==> src/rtl/code_lock_ctrl.sv <==
// Keypad code lock: key edge detection, 4-digit entry, compare against CODE,
// failed-attempt counting and a tick-timed lockout.
module code_lock_ctrl #(
  parameter logic [15:0] CODE       = 16'h1234,
  parameter int          MAX_TRIES  = 5,
  parameter int          TICK_DIV   = 999_999,
  parameter int          LOCK_TICKS = 500
) (
  input  logic        clk,
  input  logic        rstn,
  input  logic [15:0] key_deb,
  output logic [15:0] disp_code,
  output logic [2:0]  digit_cnt,
  output logic [7:0]  tries,
  output logic        unlocked,
  output logic        locked_out
);

  localparam int PW = (TICK_DIV > 0) ? $clog2(TICK_DIV + 1) : 1;
  localparam int TW = (LOCK_TICKS > 1) ? $clog2(LOCK_TICKS + 1) : 1;

  typedef enum logic [1:0] {ENTRY, OPEN, LOCK} state_t;

  state_t        state_reg;
  logic [15:0]   key_prev_reg;
  logic [PW-1:0] presc_reg;
  logic [TW-1:0] lock_timer_reg;

  logic          tick;
  logic [15:0]   press;
  logic [15:0]   first_hot;
  logic [16:0]   seen;
  logic [3:0]    ev_key;
  logic          ev_valid;
  logic          is_digit;
  logic          is_clear;
  logic          is_enter;
  logic [7:0]    tries_inc;

  assign press   = key_deb & ~key_prev_reg;
  assign seen[0] = 1'b0;

  // Lowest-index rising key wins; simultaneous higher keys are dropped.
  genvar gi;
  generate
    for (gi = 0; gi < 16; gi++) begin : g_prio
      assign first_hot[gi] = press[gi] & ~seen[gi];
      assign seen[gi+1]    = seen[gi] | press[gi];
    end
  endgenerate

  always_comb begin
    ev_key = 4'd0;
    for (int i = 0; i < 16; i++) begin
      if (first_hot[i]) ev_key = ev_key | 4'(i);
    end
  end

  assign ev_valid  = seen[16];
  assign is_digit  = ev_valid && (ev_key <= 4'd13);
  assign is_clear  = ev_valid && (ev_key == 4'd14);
  assign is_enter  = ev_valid && (ev_key == 4'd15);
  assign tries_inc = tries + 8'd1;
  assign tick      = (presc_reg == PW'(TICK_DIV));

  always_ff @(posedge clk or negedge rstn) begin
    if (!rstn) begin
      presc_reg <= '0;
    end else if (tick) begin
      presc_reg <= '0;
    end else begin
      presc_reg <= presc_reg + PW'(1);
    end
  end

  always_ff @(posedge clk or negedge rstn) begin
    if (!rstn) begin
      state_reg      <= ENTRY;
      key_prev_reg   <= 16'hFFFF;
      lock_timer_reg <= '0;
      disp_code      <= 16'h0000;
      digit_cnt      <= 3'd0;
      tries          <= 8'd0;
      unlocked       <= 1'b0;
      locked_out     <= 1'b0;
    end else begin
      key_prev_reg <= key_deb;
      case (state_reg)
        ENTRY: begin
          if (is_digit && digit_cnt < 3'd4) begin
            disp_code <= {disp_code[11:0], ev_key};
            digit_cnt <= digit_cnt + 3'd1;
          end else if (is_clear) begin
            disp_code <= 16'h0000;
            digit_cnt <= 3'd0;
          end else if (is_enter && digit_cnt == 3'd4) begin
            disp_code <= 16'h0000;
            digit_cnt <= 3'd0;
            if (disp_code == CODE) begin
              state_reg <= OPEN;
              tries     <= 8'd0;
              unlocked  <= 1'b1;
            end else begin
              tries <= tries_inc;
              if (tries_inc == 8'(MAX_TRIES)) begin
                state_reg      <= LOCK;
                lock_timer_reg <= TW'(LOCK_TICKS);
                locked_out     <= 1'b1;
              end
            end
          end
        end
        OPEN: begin
          if (is_clear) begin
            state_reg <= ENTRY;
            unlocked  <= 1'b0;
          end
        end
        LOCK: begin
          // Key events are swallowed here; only the prescaler tick matters.
          if (tick) begin
            if (lock_timer_reg == TW'(1)) begin
              state_reg      <= ENTRY;
              tries          <= 8'd0;
              lock_timer_reg <= '0;
              locked_out     <= 1'b0;
            end else begin
              lock_timer_reg <= lock_timer_reg - TW'(1);
            end
          end
        end
        default: begin
          state_reg  <= ENTRY;
          unlocked   <= 1'b0;
          locked_out <= 1'b0;
        end
      endcase
    end
  end

endmodule

==> config.mk <==
export PLATFORM = ihp-sg13g2
export DESIGN_NAME = code_lock_ctrl
export DESIGN_NICKNAME = d
export VERILOG_FILES = /design/src/rtl/code_lock_ctrl.sv
export SDC_FILE = /design/constraint.sdc
export NUM_CORES = 1
export LEC_CHECK = 0
export BUFFER_PORTS_ARGS = -buffer_cell sg13g2_buf_4
export CAP_MARGIN = 25
export CORE_UTILIZATION = 62
export DETAILED_ROUTE_END_ITERATION = 12
export HOLD_SLACK_MARGIN = 0.15
export PLACE_DENSITY = 0.94
export SYNTH_ARGS = -nofsm -noshare
export SYNTH_HDL_FRONTEND = slang
export SYNTH_SLANG_ARGS = --single-unit
export TNS_END_PERCENT = 5
==> constraint.sdc <==
create_clock -name clk -period 3.3 [get_ports clk]
set_clock_uncertainty 0.2 [all_clocks]
set_input_delay 0.825 -clock clk [delete_from_list [all_inputs] [get_ports clk]]
set_output_delay 0.825 -clock clk [all_outputs]
set_load 0.05 [all_outputs]
==> results of run 1 <==
==> power breakdown <==
part	switching, mW	internal, mW
clock network	0.259	0.369
registers	0.0829	1.36
logic	0.340	0.252
==> final timing paths <==
path	start	to	slack, ps
min in group asynchronous	rstn	presc_reg[0]	480
worst min-delay path	lock_timer_reg[2]	lock_timer_reg[2]	160
max in group asynchronous	rstn	disp_code[9]	1740
worst max register to register	presc_reg[19]	tries[3]	870
worst max-delay path	key_deb[6]	unlocked	590
worst min register to register	lock_timer_reg[2]	lock_timer_reg[2]	160
==> synthesized netlist by cell type <==
library cell  count  area share
dfrbpq_1         76        0.56
inv_1            45       0.037
o21ai_1          44       0.060
nand2_1          38       0.042
nand3_1          20       0.027
a21oi_1          17       0.023
a22oi_1          17       0.028
a21o_1           14       0.027
nor2_1           14       0.015
nand4_1          13       0.021
and2_1           11       0.015
xnor2_1          11       0.024
nand2b_1         10       0.014
or2_1             8       0.011
nor4_1            7       0.012
buf_1             6      0.0066
nor3_1            6      0.0082
nand3b_1          5      0.0096
or3_1             4      0.0077
xor2_1            4      0.0088
and3_1            3      0.0058
and4_1            3      0.0066
nor2b_1           3      0.0041
or4_1             3      0.0066
nor4_2            2      0.0066
a221oi_1          1      0.0022
buf_4             1      0.0022
mux2_1            1      0.0027
nor2_2            1      0.0016
==> layout by cell type (no fill, tap or decap), types with 4 or more instances in the layout <==
cell type       n
xnor2_1        11
nand3b_1        5
and2_1         11
a22oi_1        17
nand3_1        20
nand4_1        13
nand2_1        38
a21o_1         14
nor2_1         14
or2_1           8
or3_1           4
nor3_1          6
buf_1          18
buf_8          16
nand2b_1       10
buf_4          47
inv_1          49
dlygate4sd3_1  45
a21oi_1        17
nor4_1          7
o21ai_1        44
xor2_1          4
dfrbpq_1       76
==> final cells by class <==
class	instances	area, um^2	share of cell area
clock buffer	17	392	0.0461
clock inverter	4	21.8	0.00256
inverter	45	245	0.0288
multi-input combinational	260	2580	0.304
sequential	76	3720	0.438
timing repair buffer	109	1530	0.180
==> stage by stage <==
| stage | hold slack [ps] | setup WS (ps) |
|---|---|---|
| 3_3_place_gp | 80.7 | 718 |
| 3_5_place_dp | 89.3 | 653 |
| 5_1_grt | 168 | 503 |
| 6_report | 157 | 588 |
| 2_1_floorplan | 67.2 | 1040 |
| 4_1_cts | 150 | 724 |
==> kinds of logic after synthesis <==
kind of cell | after synthesis
mux | 1
flops | 76
buf+inv | 52
compound gates | 93
simple gates | 151
xor+xnor | 15
==> worst max-delay path, cell delays in order <==
cell and delay, ps:
buf_4 60, a22oi_1 200, nand4_1 370, nor4_2 460, nand3b_1 220, nor2b_1 130, o21ai_1 80, dlygate4sd3_1 380
==> metal layers <==
metal	vias to the layer above	track usage
Metal2	1726	0.332
Metal1	1656	-
Metal4	10	0.0175
Metal5	-	0
Metal3	244	0.149
==> summary.md, run 1 <==
| Metric | Value |
|---|---|
| Syn. warnings | `1` |
| Cts hold-fix bufs | `45` |
| Metal4 Wirelength | `1580 um` |
| Root Buffer | `buf_4` |
| Dpl cell area | `7350 um^2` |
| Core Region | `10100 um^2` |
| Syn Nets | `406` |
| Outcome | `finished, violations left` |
| Nets@finish | `527` |
| CTS buffer count | `17` |
| LEAKAGE | `185 nW` |
| Deepest clock path buffer count | `2` |
| Failing checks | `max-fanout violations` |
| Setup Total Neg Slack | `0 ps` |
| Worst EP arrival | `2730 ps` |
| Post-Syn Area | `6610 um^2` |
| Final Hold Fails | `0` |
| Gate Count Post-Synth | `388` |
| DRC viols | `0` |
| Startpoint types | `input pin` |
| Starting Density | `0.655` |
| Largest family of logic cells by synthesized area | `simple AND/OR/NAND/NOR gates` |
| Die X | `138 um` |
| Final wirelength | `16000 um` |
| Seq cells post-synth | `76` |
| Metal3 Wirelength | `6110 um` |
| Share of layout cells above drive strength 1 | `0.129` |
| Pins over their fanout limit | `1` |
| First-pass detailed-route iteration total | `5` |
| DRT Metal2 WL | `8260 um` |
| PnR Total Power | `2.67 mW` |
| Final instance area | `8500 um^2` |
| Peak supply drop | `4.85 mV` |
| Critical path endpoint category | `flip-flop` |
| Worst hold-check path type | `flip-flop to flip-flop` |
| Fin cells | `511` |
| Unrepaired setup endpoints after global routing | `no` |
| WL/cell | `31.3 um` |
| Largest net degree at the start of global routing | `17` |
| Post-cts sizing count | `0` |
| WHS Path Cells | `2` |
| Clock sinks | `76` |
| Max Transition Viols Final | `0` |
| Headroom to the max-slew limit | `0.803` |
| Largest register FFs | `20` |
| DRT iter0 DRCs | `407` |
| Worst-Margin Slew | `494 ps` |
| Post-placement cell count | `445` |
| Die height | `138 um` |
| Fillcell total | `292` |
| DR vias | `3636` |
| Post-CTS setup buffers | `0` |
| Uppermost routed layer | `Metal5` |
| GP Congestion | `0.479` |
| Final Util | `0.842` |
| Worst-path clk slew | `30 ps` |
| First-pass GRT wire length | `25500 um` |
| Vias per cell | `7.12` |
| R2R cell count | `7` |
| Final setup vio count | `0` |
| Max Clk Rate | `369 MHz` |
| Ant. Diodes | `0` |
| Sequential area share after synthesis | `0.563` |
| Count of different cell masters after synthesis | `29` |
| Xor/xnor share of the synthesized area | `0.0330` |
| PD cells | `314 nW/um^2` |
| Vias in the first global route | `3560` |
| Post-DP HPWL | `8900 um` |
| Area grow syn2layout | `28.6%` |
| CP Class | `input pin to flip-flop` |
| Grt ovf | `0` |
| Mux contribution to synthesized area | `0.00275` |
| Final ANT Viol Nets | `0` |
| Post-synthesis simple-gate area fraction | `0.214` |
| GRT Util Overall | `0.118` |
| Crit path required time | `3310 ps` |
| Final period util | `0.822` |
| Worst-Skew Late Latency | `330 ps` |
| CTS tree | `built` |
| # Taps | `0` |
| Post-synthesis compound-gate area fraction | `0.141` |
| Tmin final | `2710 ps` |
| Max Cap Viol | `0` |
| Initial antenna violation count | `0` |
| Synthesized area per cell | `17.0 um^2` |
| CTS HTree Levels | `4` |
| Worst-path fanout max | `8` |
| # port buffers | `46` |
| DIE AREA | `19100 um^2` |
| Std-Cell Rows | `26` |
| I/O pins | `47` |
Power figures use the tool's default switching activity.
==> inputs of run 2 (changes only) <==
--- a/config.mk
+++ b/config.mk
@@ -7,10 +7,10 @@
 export LEC_CHECK = 0
 export BUFFER_PORTS_ARGS = -buffer_cell sg13g2_buf_4
 export CAP_MARGIN = 25
-export CORE_UTILIZATION = 62
+export CORE_UTILIZATION = 52
 export DETAILED_ROUTE_END_ITERATION = 12
 export HOLD_SLACK_MARGIN = 0.15
-export PLACE_DENSITY = 0.94
+export PLACE_DENSITY = 0.85
 export SYNTH_ARGS = -nofsm -noshare
 export SYNTH_HDL_FRONTEND = slang
 export SYNTH_SLANG_ARGS = --single-unit
==> constraint.sdc (replaced) <==
create_clock -name clk -period 2.4 [get_ports clk]
set_clock_uncertainty 0.2 [all_clocks]
set_input_delay 0.6 -clock clk [delete_from_list [all_inputs] [get_ports clk]]
set_output_delay 0.6 -clock clk [all_outputs]
set_load 0.05 [all_outputs]
==> run 2 against run 1 <==
The run still ends with max-fanout violations unresolved. Largest cell class unchanged. Final area fell by 0.21%. Power up 34%. Routed wire length fell by 20%. Highest routed layer unchanged.
==> summary.md, run 2 (synthesis results as in run 1) <==
| Metric | Value |
|---|---|
| Worst hold-check path type | `flip-flop to flip-flop` |
| Peak supply drop | `6.18 mV (+27%)` |
| Grt ovf | `0 (unchanged)` |
| GRT Util Overall | `0.0849 (-0.0332)` |
| Worst EP arrival | `2230 ps (-500 ps)` |
| Final Util | `0.689 (-0.153)` |
| Worst-Skew Late Latency | `330 ps (about the same)` |
| Vias per cell | `6.47 (-9.1%)` |
| DRT Metal2 WL | `6710 um (-19%)` |
| Vias in the first global route | `3321 (-6.7%)` |
| CP peak stage delay | `380 ps (-80 ps)` |
| Unrepaired setup endpoints after global routing | `no` |
| Commonest non-fill, non-tap cell in the layout | `dfrbpq_1` |
| GP Congestion | `0.483 (+1.0%)` |
| Max Cap Viol | `0 (unchanged)` |
| Final wirelength | `12800 um (-20%)` |
| Die height | `148 um (+6.9%)` |
| First-pass GRT wire length | `21100 um (-17%)` |
| Crit path buf inv count | `4 (+2)` |
| First-pass detailed-route iteration total | `6 (+1)` |
| Final WS setup | `191 ps (-398 ps)` |
| Multi-input gate area | `2580 um^2 (unchanged)` |
| Max Transition Viols Final | `0 (unchanged)` |
| Final period util | `0.921` |
| DIE AREA | `21800 um^2 (+14%)` |
| Worst-Margin Slew | `532 ps (+38.2 ps)` |
| Final Hold Fails | `0 (unchanged)` |
| Largest net degree at the start of global routing | `17 (unchanged)` |
| Commonest cells after routing, fill and taps aside | `76 x dfrbpq_1, 49 x inv_1, 48 x buf_4` |
| # Taps | `0 (unchanged)` |
| Post-cts sizing count | `0 (unchanged)` |
| CP Class | `input pin to flip-flop` |
| DRC viols | `0 (unchanged)` |
| Nets@finish | `528 (+0.19%)` |
| Deepest clock path buffer count | `2 (unchanged)` |
| Clock sinks | `76 (unchanged)` |
| Setup Total Neg Slack | `0 ps (unchanged)` |
| Storage element area | `3720 um^2 (unchanged)` |
| CP max stage cell | `dlygate4sd3_1` |
| I/O pins | `47 (unchanged)` |
| Root Buffer | `buf_4` |
| Fillcell total | `547 (+87%)` |
| Core Region | `12300 um^2 (+22%)` |
| LEAKAGE | `307 nW (+66%)` |
| Headroom to the max-slew limit | `0.788 (-0.0152)` |
| Largest register FFs | `20 (unchanged)` |
| Metal4 Wirelength | `606 um (-62%)` |
| Crit path required time | `2420 ps (-890 ps)` |
| PD cells | `422 nW/um^2 (+34%)` |
| Worst-path clk slew | `30 ps (about the same)` |
| CTS buffer count | `17 (unchanged)` |
| Post-DP HPWL | `8820 um (-0.89%)` |
| PnR Total Power | `3.57 mW (+34%)` |
| Final ANT Viol Nets | `0 (unchanged)` |
| Std-Cell Rows | `29 (+12%)` |
| Ant. Diodes | `0 (unchanged)` |
| # port buffers | `46 (unchanged)` |
| Starting Density | `0.537 (-0.118)` |
| CTS HTree Levels | `4 (unchanged)` |
| Failing checks | `max-fanout violations` |
| Setup slack at placement | `197 ps (-456 ps)` |
| CTS tree | `built` |
| Share of layout cells above drive strength 1 | `0.135 (+0.00561)` |
| Critical path endpoint category | `flip-flop` |
| DR vias | `3312 (-8.9%)` |
| Family with the most delay on the worst path | `buffers and inverters` |
| DRT iter0 DRCs | `244 (-40%)` |
| Initial antenna violation count | `0 (unchanged)` |
| Outcome | `finished, violations left` |
| Metal3 Wirelength | `5450 um (-11%)` |
| Startpoint types | `input pin` |
| CP dominant cell by count | `buf_1` |
| Area grow syn2layout | `28.3%` |
| Die X | `148 um (+6.9%)` |
| Pins over their fanout limit | `1 (unchanged)` |
| Final setup vio count | `0 (unchanged)` |
| Max Clk Rate | `453 MHz` |
| Worst-path fanout max | `8 (unchanged)` |
| Tmin final | `2210 ps` |
| WL/cell | `25.0 um (-20%)` |
| CP cell instances | `buf_4 -> a22oi_1 -> nand4_1 -> buf_1 -> nor2_1 -> or3_1 -> buf_1 -> o21ai_1 -> dlygate4sd3_1` |
run 2: metal layers:
layer | GRT usage | part of all wire
Metal3 | 0.128 | 0.43
Metal5 | 0 | 0.0016
Metal4 | 0.000211 | 0.047
Metal2 | 0.222 | 0.52
run 2: power breakdown:
part	internal [mW]	switching [mW]	total, mW
Sequential	1.87	0.0941	1.97
Clock	0.507	0.327	0.834
Combinational	0.341	0.431	0.771
Total	2.72	0.852	3.57
run 2: worst paths after layout:
kind / endpoint / cells after the start / slack [ps] / start
setup / recovery: disp_code[12] / 9 / 190 / key_deb[7]
hold / removal: disp_code[13] / 2 / 150 / disp_code[9]
setup reg to reg: locked_out / 6 / 270 / presc_reg[19]
hold reg to reg: disp_code[13] / 2 / 150 / disp_code[9]
max in group asynchronous: disp_code[13] / 4 / 1180 / rstn
min in group asynchronous: presc_reg[2] / 1 / 280 / rstn
run 2: metrics by stage:
step,hold slack [ps],cell area [um^2],std cells
2_1_floorplan,67.2,6610,388
6_report,148,8480,512
4_1_cts,150,8480,512
5_1_grt,152,8480,512
3_5_place_dp,85.4,7400,450
3_3_place_gp,78.7,7400,450
run 2: worst min-delay path, cell delays in order, from the launching register on:
cell,delay (ps)
dfrbpq_1,210
inv_1,50
o21ai_1,60
run 2: area by class of cell:
cell class | count | area share
Timing Repair Buffer | 110 | 0.179
Inverter | 45 | 0.0289
Sequential cell | 76 | 0.439
Multi-Input combinational cell | 260 | 0.305
Clock inverter | 4 | 0.00257
Clock buffer | 17 | 0.0462
run 2: timing repair:
item                                   CTS  global route
setup buffers                            0             0
hold buffers                            41             0
endpoints found under the hold margin   36             0
==> inputs of run 3 (changes only) <==
--- a/config.mk
+++ b/config.mk
@@ -5,6 +5,7 @@
 export SDC_FILE = /design/constraint.sdc
 export NUM_CORES = 1
 export LEC_CHECK = 0
+export ABC_AREA = 1
 export BUFFER_PORTS_ARGS = -buffer_cell sg13g2_buf_4
 export CAP_MARGIN = 25
 export CORE_UTILIZATION = 52
==> run 3 against run 2 <==
The run still ends with max-fanout violations unresolved. Clock power grew 1%. Die area decreased by 0.88%. Final area up 2.3%. Combinational power up 0.9%. Critical path depth up 5. Sequential power barely moved. First-iteration DRC count fell by 10%.
==> summary.md, run 3 <==
| Metric | Value |
|---|---|
| Synth Flop Type | `dfrbpq_1` |
| Final period util | `0.956 (+0.0358)` |
| Clock sinks | `76 (unchanged)` |
| CTS HTree Levels | `4 (unchanged)` |
| Critical path endpoint category | `flip-flop` |
| DIE AREA | `21600 um^2 (-0.88%)` |
| Post-DP HPWL | `8380 um (-5.0%)` |
| First-pass detailed-route iteration total | `4 (-2)` |
| Pins over their fanout limit | `1 (unchanged)` |
| Nets@finish | `580 (+9.8%)` |
| Family with the most delay on the worst path | `simple AND/OR/NAND/NOR gates` |
| Root Buffer | `buf_4` |
| Grt ovf | `0 (unchanged)` |
| Max Clk Rate | `436 MHz (-3.7%)` |
| # Taps | `0 (unchanged)` |
| Yosys top cell by area | `dfrbpq_1` |
| # port buffers | `46 (unchanged)` |
| Setup Total Neg Slack | `0 ps (unchanged)` |
| Vias per cell | `5.94 (-8.2%)` |
| Area share of the largest cell type after synthesis | `0.570 (+0.00652)` |
| Post-placement cell count | `487 (+8.2%)` |
| CP max stage cell | `dlygate4sd3_1` |
| Area grow syn2layout | `32.8%` |
| DRT Metal2 WL | `6780 um (+1.1%)` |
| Crit path buf inv count | `4 (unchanged)` |
| Crit path required time | `2410 ps (about the same)` |
| Worst-path clk slew | `30 ps (about the same)` |
| PnR Total Power | `3.58 mW (+0.14%)` |
| Post-Syn Area | `6530 um^2 (-1.2%)` |
| Most common cell in the netlist | `inv_1` |
| Metal3 Wirelength | `5630 um (+3.3%)` |
| Outcome | `finished, violations left` |
| Sw frac | `0.234 (-0.00403)` |
| CP cell instances | `buf_4 -> inv_1 -> o21ai_1 -> nor2_1 -> and2_1 -> nand3_1 -> a21oi_2 -> nand2_2 -> nand2_2 -> a21oi_1 -> nand2b_2 -> buf_4 -> o21ai_1 -> dlygate4sd3_1` |
| Final setup vio count | `0 (unchanged)` |
| I/O pins | `47 (unchanged)` |
| Max Cap Viol | `0 (unchanged)` |
| Largest register FFs | `20 (unchanged)` |
| Final ANT Viol Nets | `0 (unchanged)` |
| CP peak stage delay | `390 ps (about the same)` |
| Final wirelength | `13100 um (+2.6%)` |
| Headroom to the max-slew limit | `0.873 (+0.0848)` |
| Seq cells post-synth | `76 (unchanged)` |
| WL/cell | `23.3 um (-6.9%)` |
| Count of different cell masters after synthesis | `26 (-10%)` |
| Fin cells | `564 (+10%)` |
| Commonest non-fill, non-tap cell in the layout | `inv_1` |
| Largest net degree at the start of global routing | `17 (unchanged)` |
| Clock Power Share | `0.235 (+0.002)` |
| DR vias | `3349 (+1.1%)` |
| DRC viols | `0 (unchanged)` |
| PD cells | `413 nW/um^2 (-2.1%)` |
| Worst-path fanout max | `6 (-2)` |
| NetSw | `838 uW (-1.6%)` |
| Synth cell count leaders | `77 x inv_1, 76 x dfrbpq_1, 60 x nand2_1` |
| Sequential area share after synthesis | `0.570 (+0.00652)` |
| LEAKAGE | `301 nW (-2.0%)` |
| Peak supply drop | `3.42 mV (-45%)` |
| Tmin final | `2300 ps (+85.8 ps)` |
| Worst-Skew Late Latency | `340 ps (about the same)` |
| First-pass GRT wire length | `21300 um (+1.3%)` |
| GRT Util Overall | `0.0864 (+0.00157)` |
| Commonest cells after routing, fill and taps aside | `81 x inv_1, 76 x dfrbpq_1, 58 x nand2_1` |
| Std-Cell Rows | `29 (unchanged)` |
| Fillcell total | `513 (-6.2%)` |
| Initial antenna violation count | `0 (unchanged)` |
| CTS tree | `built` |
| Deepest clock path buffer count | `2 (unchanged)` |
| Synthesized area per cell | `15.6 um^2 (-8.5%)` |
| Starting Density | `0.535 (-0.00162)` |
| Syn. warnings | `1 (unchanged)` |
| Die height | `147 um (-0.44%)` |
| Vias in the first global route | `3329 (+0.24%)` |
| Max Transition Viols Final | `0 (unchanged)` |
| Gate Count Post-Synth | `419 (+8.0%)` |
| Ant. Diodes | `0 (unchanged)` |
| Flop pwr share | `0.547 (-0.004)` |
| Share of layout cells above drive strength 1 | `0.138 (+0.00353)` |
| Core Region | `12200 um^2 (-0.85%)` |
| Main area contributors after synthesis | `dfrbpq_1 57%, o21ai_1 7.1%, nand2_1 6.7%, inv_1 6.4%, nor2_1 3.7%` |
| Syn Nets | `437 (+7.6%)` |
| Startpoint types | `input pin` |
| Worst hold-check path type | `flip-flop to flip-flop` |
| CP Class | `input pin to flip-flop` |
| DRT iter0 DRCs | `219 (-10%)` |
| Die X | `147 um (-0.44%)` |
| Int Power | `2.74 mW (+0.67%)` |
| Failing checks | `max-fanout violations` |
| Logic pwr share | `0.217 (about the same)` |
| CTS buffer count | `17 (unchanged)` |
| Metal4 Wirelength | `695 um (+15%)` |
| GP Congestion | `0.500 (+3.4%)` |
| Worst-Margin Slew | `319 ps (-213 ps)` |
| Unrepaired setup endpoints after global routing | `no` |
| Final Hold Fails | `0 (unchanged)` |
| Worst EP arrival | `2310 ps (+80 ps)` |
## run 3: changes by cell type after synthesis, moves of 8 or more
cell | before | now
inv_1 | 45 | 77
nor2b_1 | 3 | 11
nor2_1 | 14 | 33
and2_1 | 11 | 3
a21o_1 | 14 | 3
nand2_1 | 38 | 60
a22oi_1 | 17 | 1
## run 3: timing repair
action / 4_1_cts / 5_1_grt
setup buffers: 0 / 4
hold buffers: 52 / 0
endpoints found under the hold margin: 43 / 0
resized for setup: 0 / 6
endpoints found under the setup margin: 0 / 10
## run 3: worst min-delay path: stages, from the launching register on
cell and delay [ps]:
dfrbpq_1 210, inv_1 50, o21ai_1 60
## run 3: final cells by class
class                           count  area [um^2]  share of cell area
Sequential cell                    76         3720               0.429
Multi-Input combinational cell    261         2370               0.273
Timing Repair Buffer              129         1750               0.202
Inverter                           77          419              0.0483
Clock buffer                       17          392              0.0452
Clock inverter                      4         21.8             0.00251
## run 3: kinds of logic (layout without fill, tap and decap cells)
| group | Yosys count | in the layout | synth area share |
|---|---|---|---|
| buf+inv | 82 | 227 | 0.0703 |
| xor+xnor | 13 | 13 | 0.0289 |
| simple gates | 174 | 174 | 0.226 |
| flops | 76 | 76 | 0.570 |
| compound gates | 74 | 74 | 0.105 |
## run 3: routing by layer
layer / GRT usage / share of wire / vias up
Metal4: 0.00192 / 0.053 / 0
Metal3: 0.131 / 0.43 / 135
Metal5: 0 / 0 / -
Metal1: - / - / 1694
Metal2: 0.225 / 0.52 / 1520
## run 3: metrics by stage
step	util	worst slack [ps]	hold slack [ps]	instance area [um^2]
after global placement	0.603	134	69.5	7360
final	0.711	105	146	8680
after CTS	0.706	15.2	151	8620
after detailed placement	0.603	23.2	71.9	7360
after floorplan	-	251	57.8	6530
after global routing	0.711	4.23	154	8680
## run 3: worst paths after layout
kind	startpoint	endpoint	slack [ps]	depth (start not counted)
min	disp_code[2]	disp_code[2]	150	2
min in group asynchronous	rstn	lock_timer_reg[0]	280	1
max in group asynchronous	rstn	disp_code[14]	1190	3
max reg2reg	presc_reg[1]	presc_reg[19]	200	11
max	key_deb[6]	disp_code[9]	100	14
min reg2reg	disp_code[2]	disp_code[2]	150	2
## run 3: power by group through the flow
stage               clock network [mW]  registers (mW)  logic (mW)
finish                           0.842            1.96       0.778
global placement                     0            1.98       0.593
detailed placement                   0            1.98       0.603
global route                     0.906            1.97       0.833
floorplan                            0            2.15       0.172
CTS                              0.846            1.96       0.753
